## src/rtl/uart_cmd_responder_pkg.sv

```systemverilog
// uart_cmd_responder shared types and constants
// state encoding, frame bytes, bus widths
package uart_cmd_responder_pkg;

  localparam int DATA_W = 32;
  localparam int ADDR_W = 8;

  localparam logic [7:0] CMD_WRITE = 8'h57;
  localparam logic [7:0] CMD_READ  = 8'h52;
  localparam logic [7:0] RSP_ACK   = 8'h06;
  localparam logic [7:0] RSP_NAK   = 8'h15;

  typedef enum logic [2:0] {
    ST_IDLE,
    ST_ADDR,
    ST_WDATA,
    ST_BUS_WR,
    ST_BUS_RD,
    ST_RESP,
    ST_NAK
  } state_t;

endpackage

```

## src/rtl/uart_cmd_responder.sv

```systemverilog
// uart_cmd_responder: byte frames in, register bus
// transfers out, ack/data bytes back to the uart tx
module uart_cmd_responder
  import uart_cmd_responder_pkg::*;
#(
  parameter int TIMEOUT_CYCLES = 50000
) (
  input  logic              clk,
  input  logic              reset_n,
  input  logic              clk_ena,
  output logic              in_ready,
  input  logic              in_valid,
  input  logic [7:0]        in_data,
  input  logic [1:0]        in_error,
  input  logic              out_ready,
  output logic              out_valid,
  output logic [7:0]        out_data,
  output logic [ADDR_W-1:0] bus_address,
  output logic              bus_write,
  output logic              bus_read,
  output logic [DATA_W-1:0] bus_writedata,
  input  logic [DATA_W-1:0] bus_readdata,
  input  logic              bus_waitrequest,
  output logic              busy
);

  localparam int TW =
    (TIMEOUT_CYCLES > 1) ? $clog2(TIMEOUT_CYCLES) : 1;
  localparam logic [TW-1:0] T_LAST =
    TW'((TIMEOUT_CYCLES > 0) ? TIMEOUT_CYCLES - 1 : 0);

  state_t          state, state_n;
  logic            is_wr;
  logic [1:0]      wcnt;
  logic [TW-1:0]   tcnt;
  logic [39:0]     rsp_sr;
  logic [2:0]      rsp_cnt;
  logic            accept, bad, rx_wait, tmo;
  logic            bus_ack, tx_fire;

  assign in_ready  = (state == ST_IDLE) ||
                     (state == ST_ADDR) ||
                     (state == ST_WDATA);
  assign out_valid = (state == ST_RESP) ||
                     (state == ST_NAK);
  assign out_data  = rsp_sr[39:32];
  assign bus_write = (state == ST_BUS_WR);
  assign bus_read  = (state == ST_BUS_RD);
  assign busy      = (state != ST_IDLE);

  assign accept  = clk_ena & in_valid & in_ready;
  assign bad     = |in_error;
  assign rx_wait = (state == ST_ADDR) ||
                   (state == ST_WDATA);
  assign tmo     = (TIMEOUT_CYCLES != 0) &&
                   rx_wait && (tcnt == T_LAST);
  assign bus_ack = clk_ena & ~bus_waitrequest;
  assign tx_fire = clk_ena & out_valid & out_ready;

  // state register
  always_ff @(posedge clk or negedge reset_n) begin
    if (!reset_n)     state <= ST_IDLE;
    else if (clk_ena) state <= state_n;
  end

  // next-state decode
  always_comb begin
    state_n = state;
    unique case (state)
      ST_IDLE: begin
        if (accept) begin
          if (bad)
            state_n = ST_NAK;
          else if (in_data == CMD_WRITE ||
                   in_data == CMD_READ)
            state_n = ST_ADDR;
          else
            state_n = ST_NAK;
        end
      end
      ST_ADDR: begin
        if (accept) begin
          if (bad)        state_n = ST_NAK;
          else if (is_wr) state_n = ST_WDATA;
          else            state_n = ST_BUS_RD;
        end else if (tmo) begin
          state_n = ST_IDLE;
        end
      end
      ST_WDATA: begin
        if (accept) begin
          if (bad)              state_n = ST_NAK;
          else if (wcnt == 2'd3) state_n = ST_BUS_WR;
        end else if (tmo) begin
          state_n = ST_IDLE;
        end
      end
      ST_BUS_WR,
      ST_BUS_RD: begin
        if (bus_ack) state_n = ST_RESP;
      end
      ST_RESP: begin
        if (tx_fire && rsp_cnt == 3'd1)
          state_n = ST_IDLE;
      end
      ST_NAK: begin
        if (tx_fire) state_n = ST_IDLE;
      end
      default: state_n = ST_IDLE;
    endcase
  end

  // frame capture, timeout counter, response shifter
  always_ff @(posedge clk or negedge reset_n) begin
    if (!reset_n) begin
      is_wr         <= 1'b0;
      wcnt          <= 2'd0;
      tcnt          <= '0;
      bus_address   <= '0;
      bus_writedata <= '0;
      rsp_sr        <= '0;
      rsp_cnt       <= 3'd0;
    end else if (clk_ena) begin
      if (accept && !bad && state == ST_IDLE)
        is_wr <= (in_data == CMD_WRITE);
      if (accept && !bad && state == ST_ADDR) begin
        bus_address <= in_data;
        wcnt        <= 2'd0;
      end
      if (accept && !bad && state == ST_WDATA) begin
        bus_writedata <= {bus_writedata[23:0], in_data};
        wcnt          <= wcnt + 2'd1;
      end
      if (accept || !rx_wait) tcnt <= '0;
      else if (!tmo)          tcnt <= tcnt + 1'b1;
      if (state_n == ST_NAK && state != ST_NAK) begin
        rsp_sr  <= {RSP_NAK, 32'h0};
        rsp_cnt <= 3'd1;
      end else if (state_n == ST_RESP &&
                   state != ST_RESP) begin
        rsp_sr  <= {RSP_ACK,
                    is_wr ? 32'h0 : bus_readdata};
        rsp_cnt <= is_wr ? 3'd1 : 3'd5;
      end else if (tx_fire) begin
        rsp_sr  <= {rsp_sr[31:0], 8'h00};
        rsp_cnt <= rsp_cnt - 3'd1;
      end
    end
  end

endmodule

```

## config.mk

```make
export PLATFORM = asap7
export DESIGN_NAME = uart_cmd_responder
export DESIGN_NICKNAME = d
export VERILOG_FILES = /design/src/rtl/uart_cmd_responder_pkg.sv /design/src/rtl/uart_cmd_responder.sv
export SDC_FILE = /design/constraint.sdc
export NUM_CORES = 1
export LEC_CHECK = 0
export BUFFER_PORTS_ARGS = -buffer_cell BUFx2_ASAP7_75t_R
export CORE_MARGIN = 1.5
export CORE_UTILIZATION = 35
export CORNER = BC
export DETAILED_ROUTE_END_ITERATION = 6
export PLACE_DENSITY = 0.56
export SETUP_SLACK_MARGIN = 10.0
export SLEW_MARGIN = 20
export SYNTH_ARGS = -nofsm -noshare
export SYNTH_HDL_FRONTEND = slang
export SYNTH_SLANG_ARGS = --single-unit
```

## constraint.sdc

```tcl
# times in ps, capacitances in fF
create_clock -name clk -period 390 [get_ports clk]
set_input_delay 117 -clock clk [delete_from_list [all_inputs] [get_ports clk]]
set_output_delay 117 -clock clk [all_outputs]
set_load 5 [all_outputs]
```

==> flow_summary.ini, run 1 <==
[die]
core-area_um2 = 225
fp.dieH_um = 18.1
start_util_pct = 35.7
die-area_um2 = 329
fp-row-count = 55
die_w_um = 18.1
io_pins = 101

[clocking]
ctsResizeCount = 0
cts_tree = built
cts_made_buffers = 9
clock_latency_ps = 52
cts_setup_buffers = 0
cts_max_level = 3
ctsHoldBuffers = 0
clkTransAtPathRegs_ps = 27
clockBufferDepth = 2
cts_root_buf = BUFx4
clock-sinks = 105

[grt]
grt_max_degree = 48
overflow = 0
grt_pass1_vias = 5317
grt_util_all_layers_pct = 6.73
grt_pass1_wl_mm = 2.84

[power]
ir_drop_mv = 3.38
cellLeakagePower_nw = 43.6
p_per_area_nw_per_um2 = 18800

[synth]
syn_avg_cell_area_um2 = 0.142
async_reset_ff_share_pct = 100
synth_cell_types = 37
synth_flop_cell = DFFASRHQNx1
yosys_warnings = 1
ys_seq_area_share_pct = 49.6
syn-instance-count = 564
synth_seq_cells = 105
synth_area_um2 = 80.2

[sta]
rsz0062_at_grt = no
maxSlewViolCount = 0
skew_ps = 4.86
slew_headroom_pct = 63.9
max_freq_mhz = 2930
hold_violations = 0
worst_pin_slew_ps = 116
period_needed_ps = 342
setup_viol = 0
period_share_pct = 87.7
setup_tns_ps = 0
fin_ws_ps = 48.1

[worst_setup_path]
rr_endpoint = rsp_sr[1]$_DFFE_PN0P_
cp.required_ps = 437
critPathBufInv = 0
critPathMaxStageDelay_ps = 63
cp_max_fo = 37
worst_path_max_delay_cell = DFFASRHQNx1
cp-startpoint = tcnt[0]$_DFFE_PN0P_
reg2reg_depth = 7
path_cells = OR4x2 -> OR2x2 -> OR4x1 -> AO32x1 -> OR4x1 -> OA211x2 -> AO32x1
worstPathArrival_ps = 388
regToRegSetupSlack_ps = 48
endpoint_kind = register
cp_top_family = simple AND/OR/NAND/NOR gates
critPathKind = register to register
r2r-start = tcnt[0]$_DFFE_PN0P_
cp-start-kind = register

[placement]
placed_cell_area_um2 = 92.2
dpl.hpwl_mm = 1.33
gp_congestion = 0.540
dp_slack_ps = 14.5
portBuffers = 100

[hold_path]
whs_endpoint = rsp_sr[34]$_DFFE_PN0P_
min_from = rsp_sr[26]$_DFFE_PN0P_
hold_path_class = register to register
hold_depth = 1

[routing]
wl_m4_um = 167
m3_length_um = 872
drt_iter0_markers = 175
vias_per_cell = 6.83
post_drt_wl_per_cell_um = 2.13
dr.pass1.iters = 4
wl_m2_um = 734
route.detailed.drc = 0
postRouteAntennaNets = 0
vias = 5848
routed_wl_mm = 1.82

[run_status]
outcome = finished clean

[finish]
final_cell_mix = 105 x DFFASRHQNx1, 105 x TIEHIx1, 104 x INVx1, 100 x BUFx2, 63 x AO21x1
nets = 789
syn2layout_area_growth_pct = 18.0
stdcell_area_um2 = 94.7
n_antenna_cell = 0
drive_above_1_share_pct = 33.4

[flow_run]
cap_viol_max_count = 0
[worst max-delay path by stage]
stage / endpoint / cells after the start
5_1_grt: rsp_sr[6]$_DFFE_PN0P_ / 7
3_3_place_gp: rsp_sr[3]$_DFFE_PN0P_ / 8
4_1_cts: rsp_sr[6]$_DFFE_PN0P_ / 7
3_5_place_dp: rsp_sr[3]$_DFFE_PN0P_ / 8
6_report: rsp_sr[1]$_DFFE_PN0P_ / 7
2_1_floorplan: rsp_sr[27]$_DFFE_PN0P_ / 9
[flip-flops by register name, indices dropped and copies added (netlist names)]
register       count
bus_address        8
bus_writedata     32
is_wr              1
rsp_cnt            3
rsp_sr            40
state              3
tcnt              16
wcnt               2
[synthesized netlist by cell type (2+ instances only)]
| cell | instances | area share, % |
|---|---|---|
| XOR2x2 | 2 | 0.40 |
| NAND2x1 | 15 | 1.6 |
| AO22x1 | 5 | 0.82 |
| AO221x1 | 4 | 0.73 |
| BUFx2 | 38 | 3.5 |
| AOI22x1 | 2 | 0.36 |
| DFFASRHQNx1 | 105 | 50 |
| OAI22x1 | 2 | 0.36 |
| OR4x1 | 7 | 0.89 |
| XNOR2x2 | 2 | 0.40 |
| OR4x2 | 2 | 0.29 |
| OR2x2 | 8 | 0.87 |
| OR3x1 | 7 | 0.76 |
| OR5x1 | 4 | 0.58 |
| AND3x1 | 29 | 3.2 |
| AO21x1 | 63 | 6.9 |
| AND4x1 | 3 | 0.38 |
| AO32x1 | 9 | 1.3 |
| AND5x1 | 3 | 0.44 |
| OAI21x1 | 12 | 1.7 |
| OA211x2 | 4 | 0.58 |
| NOR2x1 | 11 | 1.2 |
| INVx1 | 104 | 5.7 |
| OA21x2 | 41 | 5.2 |
| AND2x2 | 38 | 4.1 |
| BUFx6f | 5 | 0.91 |
| AOI21x1 | 5 | 0.73 |
| AO221x2 | 25 | 5.0 |
[stage by stage]
step	hold WS (ps)	power [mW]	utilization, %	instances
3_5_place_dp	38.8	1.55	41.1	840
3_3_place_gp	38.6	1.54	41.1	840
2_1_floorplan	37.2	1.43	-	668
4_1_cts	38.6	1.79	42.2	856
6_report	38.2	1.78	42.2	856
5_1_grt	40.6	1.84	42.2	856
[cell type report]
type | instances | area (um2)
inverters | 104 | 4.55
flip-flops and latches | 105 | 39.8
tie cells | 105 | 4.59
repair buffers | 107 | 7.96
fillers | 1174 | 130
well taps | 110 | 3.21
clock inverters | 6 | 1.34
multi-input cells | 309 | 32.1
clock buffers | 10 | 1.09
[cell families (layout without fill, tap and decap cells)]
logic type,Yosys count,in the layout,synth area share (%)
buffers and inverters,149,227,10.3
DFF,105,105,49.6
AOI/OAI and AO/OA,174,174,24.2
and+or+nand+nor,131,131,15.1
other,1,105,0.0545
xor gates and xnor gates,4,4,0.800
[metal layers]
metal | share of wire, % | track usage (%)
M7 | 0 | 0
M6 | 0 | 0
M5 | 2.7 | 1.65
M4 | 9.2 | 2.12
M3 | 48 | 13.1
M2 | 40 | 16.2
[where the power goes]
group          total, mW  internal, mW  switching (mW)
logic              0.912         0.407           0.505
clock network      0.243        0.0832           0.160
registers          0.624         0.538          0.0858
total               1.78          1.03           0.750
Power figures use the tool's default switching activity.
==> inputs of run 2 (changes only) <==
- CORE_ASPECT_RATIO: default -> 1.1
==> flow_summary.ini, run 2 (synthesized netlist as in run 1, its figures left out) <==
[grt]
grt_max_degree = 48
grt_pass1_vias = 5309
grt_pass1_wl_mm = 2.88
overflow = 0
grt_util_all_layers_pct = 6.81

[power]
power_switching_share_pct = 41.3
p_per_area_nw_per_um2 = 18800
p_int_mw = 1.05
pwr-share-seq_pct = 34.9
switchingPower_mw = 0.738
cellLeakagePower_nw = 44.0
ir_drop_mv = 3.69
p_comb_share_pct = 51.0
clkPwrFrac_pct = 14.1

[routing]
m3_length_um = 900
vias_per_cell = 6.72
drt_iter0_markers = 209
routed_wl_mm = 1.84
wl_m2_um = 711
route.detailed.drc = 0
dr.pass1.iters = 4
wl_m4_um = 169
vias = 5800
postRouteAntennaNets = 0
post_drt_wl_per_cell_um = 2.13

[sta]
skew_ps = 4.72
maxSlewViolCount = 0
setup_tns_ps = 0
worst_pin_slew_ps = 161
rsz0062_at_grt = no
setup_viol = 0
hold_violations = 0
fin_ws_ps = 51.4
slew_headroom_pct = 49.5
period_needed_ps = 339
period_share_pct = 86.8
max_freq_mhz = 2950

[worst_setup_path]
cp_max_fo = 37
cp-start-kind = register
r2r-start = tcnt[0]$_DFFE_PN0P_
critPathKind = register to register
endpoint_kind = register
cp.required_ps = 436
worstPathArrival_ps = 384
regToRegSetupSlack_ps = 51
reg2reg_depth = 7
rr_endpoint = rsp_sr[0]$_DFFE_PN0P_

[clocking]
clockBufferDepth = 2
cts_root_buf = BUFx4
clock-sinks = 105
ctsResizeCount = 0
clkTransAtPathRegs_ps = 23
cts_max_level = 3
cts_tree = built
ctsHoldBuffers = 0
cts_setup_buffers = 0
clock_latency_ps = 52
cts_made_buffers = 9

[die]
fp.dieH_um = 18.9
die_w_um = 17.4
fp-row-count = 58
die-area_um2 = 329
io_pins = 101
start_util_pct = 35.5
core-area_um2 = 226

[finish]
reg.largest.list = rsp_sr: 40 flops, bus_writedata: 32 flops, tcnt: 16 flops
syn2layout_area_growth_pct = 18.0
nets = 790
n_antenna_cell = 0
fin_cells = 863
drive_above_1_share_pct = 33.5
top_register = rsp_sr
largest_register_ffs = 40
multi_input_area_um2 = 32.1
ff_latch_area_um2 = 39.8
stdcell_area_um2 = 94.7
fillCellCount = 1142
final_cell_mix = 105 x DFFASRHQNx1, 105 x TIEHIx1, 104 x INVx1, 100 x BUFx2, 63 x AO21x1

[placement]
placed_cell_area_um2 = 92.6
dp.cells = 847
dpl.hpwl_mm = 1.36
portBuffers = 100
gp_congestion = 0.555
dp_slack_ps = 15.5

[hold_path]
hold_path_class = register to register
min_from = rsp_sr[26]$_DFFE_PN0P_
whs_endpoint = rsp_sr[34]$_DFFE_PN0P_
hold_depth = 1

[flow_run]
cap_viol_max_count = 0

[run_status]
outcome = finished clean
-- run 2: layout make-up --
| type | instances | area share, % |
|---|---|---|
| Clock buffer | 11 | 1.46 |
| Clock inverter | 5 | 0.770 |
| Inverter | 104 | 4.81 |
| Multi-Input combinational cell | 309 | 33.9 |
| Sequential cell | 105 | 42.0 |
| Tap cell | 116 | 3.57 |
| Tie cell | 105 | 4.85 |
| Timing Repair Buffer | 108 | 8.56 |
-- run 2: how the worst max path moves through the flow --
stage	startpoint	to	slack, ps	cells after the start
2_1_floorplan	clk_ena	rsp_sr[27]$_DFFE_PN0P_	74	9
3_3_place_gp	clk_ena	rsp_sr[7]$_DFFE_PN0P_	21	8
3_5_place_dp	clk_ena	rsp_sr[6]$_DFFE_PN0P_	15	8
4_1_cts	tcnt[0]$_DFFE_PN0P_	rsp_sr[6]$_DFFE_PN0P_	53	7
5_1_grt	tcnt[0]$_DFFE_PN0P_	rsp_sr[0]$_DFFE_PN0P_	42	7
6_report	tcnt[0]$_DFFE_PN0P_	rsp_sr[0]$_DFFE_PN0P_	51	7
-- run 2: power groups by stage --
stage	Sequential [mW]	Clock, mW	Combinational (mW)
after floorplan	0.605	0	0.825
after global placement	0.634	0	0.909
after detailed placement	0.635	0	0.914
after CTS	0.624	0.256	0.917
after global routing	0.631	0.269	0.952
final	0.623	0.252	0.909
-- run 2: metrics by stage --
stage	util, %	hold slack [ps]	power, mW
after CTS	41.9	38.8	1.80
after detailed placement	41.0	38.8	1.55
final	41.9	38.9	1.78
after global routing	41.9	38.8	1.85
after global placement	41.0	38.5	1.54
after floorplan	-	37.2	1.43
-- run 2: routing by layer --
layer | up-vias | part of all wire (%) | track usage [%]
M1 | 2147 | - | -
M2 | 3260 | 39 | 15.6
M3 | 335 | 49 | 13.2
M4 | 58 | 9.2 | 2.37
M5 | 0 | 3.2 | 2.19
M6 | 0 | 0 | 0
M7 | - | 0 | 0
-- run 2: worst max-delay path, cell delays in order (launching register included) --
cell         delay, ps
DFFASRHQNx1         63
OR4x2               46
OR2x2               23
OR4x1               32
AO32x1              36
OR4x1               35
OA211x2             53
AO32x1              38
==> inputs of run 3 (changes only) <==
- MAX_ROUTING_LAYER: default -> M5
==> flow_summary.ini, run 3 (synthesized netlist as in run 1, its figures left out) <==
[sta]
period_share_pct = 87.0
worst_pin_slew_ps = 160
slew_headroom_pct = 50.1
rsz0062_at_grt = no
maxSlewViolCount = 0
hold_violations = 0
setup_viol = 0
period_needed_ps = 339
max_freq_mhz = 2950
setup_tns_ps = 0
skew_ps = 4.00

[finish]
fillCellCount = 1145
nets = 790
n_antenna_cell = 0
top_register = rsp_sr
syn2layout_area_growth_pct = 18.2
final_cell_mix = 105 x DFFASRHQNx1, 105 x TIEHIx1, 104 x INVx1, 100 x BUFx2, 63 x AO21x1
drive_above_1_share_pct = 33.5
largest_register_ffs = 40
stdcell_area_um2 = 94.9
reg.largest.list = rsp_sr: 40 flops, bus_writedata: 32 flops, tcnt: 16 flops

[routing]
post_drt_wl_per_cell_um = 2.14
route.detailed.drc = 0
vias = 5818
routed_wl_mm = 1.85
dr.pass1.iters = 4
drt_iter0_markers = 268
vias_per_cell = 6.74
postRouteAntennaNets = 0

[die]
die-area_um2 = 329
fp-row-count = 58
io_pins = 101
core-area_um2 = 226
die_w_um = 17.4
start_util_pct = 35.5
fp.dieH_um = 18.9

[grt]
grt_util_all_layers_pct = 8.86
grt_max_degree = 48
overflow = 0
grt_pass1_vias = 5336
grt_pass1_wl_mm = 2.87

[clocking]
clock_latency_ps = 51
cts_max_level = 3
cts_made_buffers = 9
ctsHoldBuffers = 0
clock-sinks = 105
cts_tree = built
cts_setup_buffers = 0
cts_root_buf = BUFx4
ctsResizeCount = 0
clockBufferDepth = 2
clkTransAtPathRegs_ps = 23

[worst_setup_path]
path_cells = OR4x2 -> OR2x2 -> OR4x1 -> AO32x1 -> OR4x1 -> OA211x2 -> AO32x1
cp-start-kind = register
critPathKind = register to register
cp_max_fo = 37
cp.required_ps = 435
worstPathArrival_ps = 385
endpoint_kind = register
critPathMaxStageDelay_ps = 63
worst_path_max_delay_cell = DFFASRHQNx1

[placement]
gp_congestion = 0.597
portBuffers = 100
placed_cell_area_um2 = 92.6
dpl.hpwl_mm = 1.36

[flow_run]
cap_viol_max_count = 0

[hold_path]
hold_path_class = register to register

[run_status]
outcome = finished clean

[power]
p_per_area_nw_per_um2 = 18800
cellLeakagePower_nw = 44.0
ir_drop_mv = 3.60
run 3: critical path, delay by kind of cell, from the launching register on:
kind,cells,cell delay [ps]
simple gates,4,136
flops,1,63
compound gates,3,128
run 3: stage by stage:
stage	cells	setup WS, ps	util [%]	hold slack [ps]	power [mW]
2_1_floorplan	668	74.2	-	37.2	1.43
3_3_place_gp	847	20.5	41.0	38.5	1.54
3_5_place_dp	847	16.4	41.0	38.8	1.55
4_1_cts	863	52.5	42.0	38.7	1.80
5_1_grt	863	40.3	42.0	39.2	1.85
6_report	863	50.6	42.0	38.6	1.78
run 3: cell type report:
class,instances,area [um2],area share [%]
multi-input cells,309,32.1,33.9
clock buffers,11,1.39,1.46
repair buffers,108,8.11,8.55
clock inverters,5,0.919,0.968
flip-flops and latches,105,39.8,42.0
inverters,104,4.55,4.80
well taps,116,3.38,3.57
tie cells,105,4.59,4.84
run 3: report_power, final:
part | switching, mW | internal, mW
sequential | 0.0849 | 0.538
combinational | 0.503 | 0.407
clock | 0.150 | 0.101
run 3: final timing paths:
kind                                        start                          to  depth (start not counted)  slack, ps
setup reg to reg              tcnt[0]$_DFFE_PN0P_       rsp_sr[5]$_DFFE_PN0P_                          7         51
setup / recovery              tcnt[0]$_DFFE_PN0P_       rsp_sr[5]$_DFFE_PN0P_                          7         51
hold / removal             rsp_sr[26]$_DFFE_PN0P_      rsp_sr[34]$_DFFE_PN0P_                          1         39
min in group asynchronous                 reset_n      rsp_sr[15]$_DFFE_PN0P_                          1         84
hold reg to reg            rsp_sr[26]$_DFFE_PN0P_      rsp_sr[34]$_DFFE_PN0P_                          1         39
max in group asynchronous                 reset_n  bus_address[7]$_DFFE_PN0P_                          2        216
run 3: metal layers:
metal | wire, um | part of all wire, % | up-vias | track usage, %
M1 | - | - | 2147 | -
M2 | 725 | 39 | 3273 | 16.2
M3 | 883 | 48 | 341 | 12.8
M4 | 169 | 9.1 | 57 | 2.25
M5 | 69 | 3.7 | 0 | 2.26
M6 | 0 | 0 | 0 | -
M7 | 0 | 0 | - | -
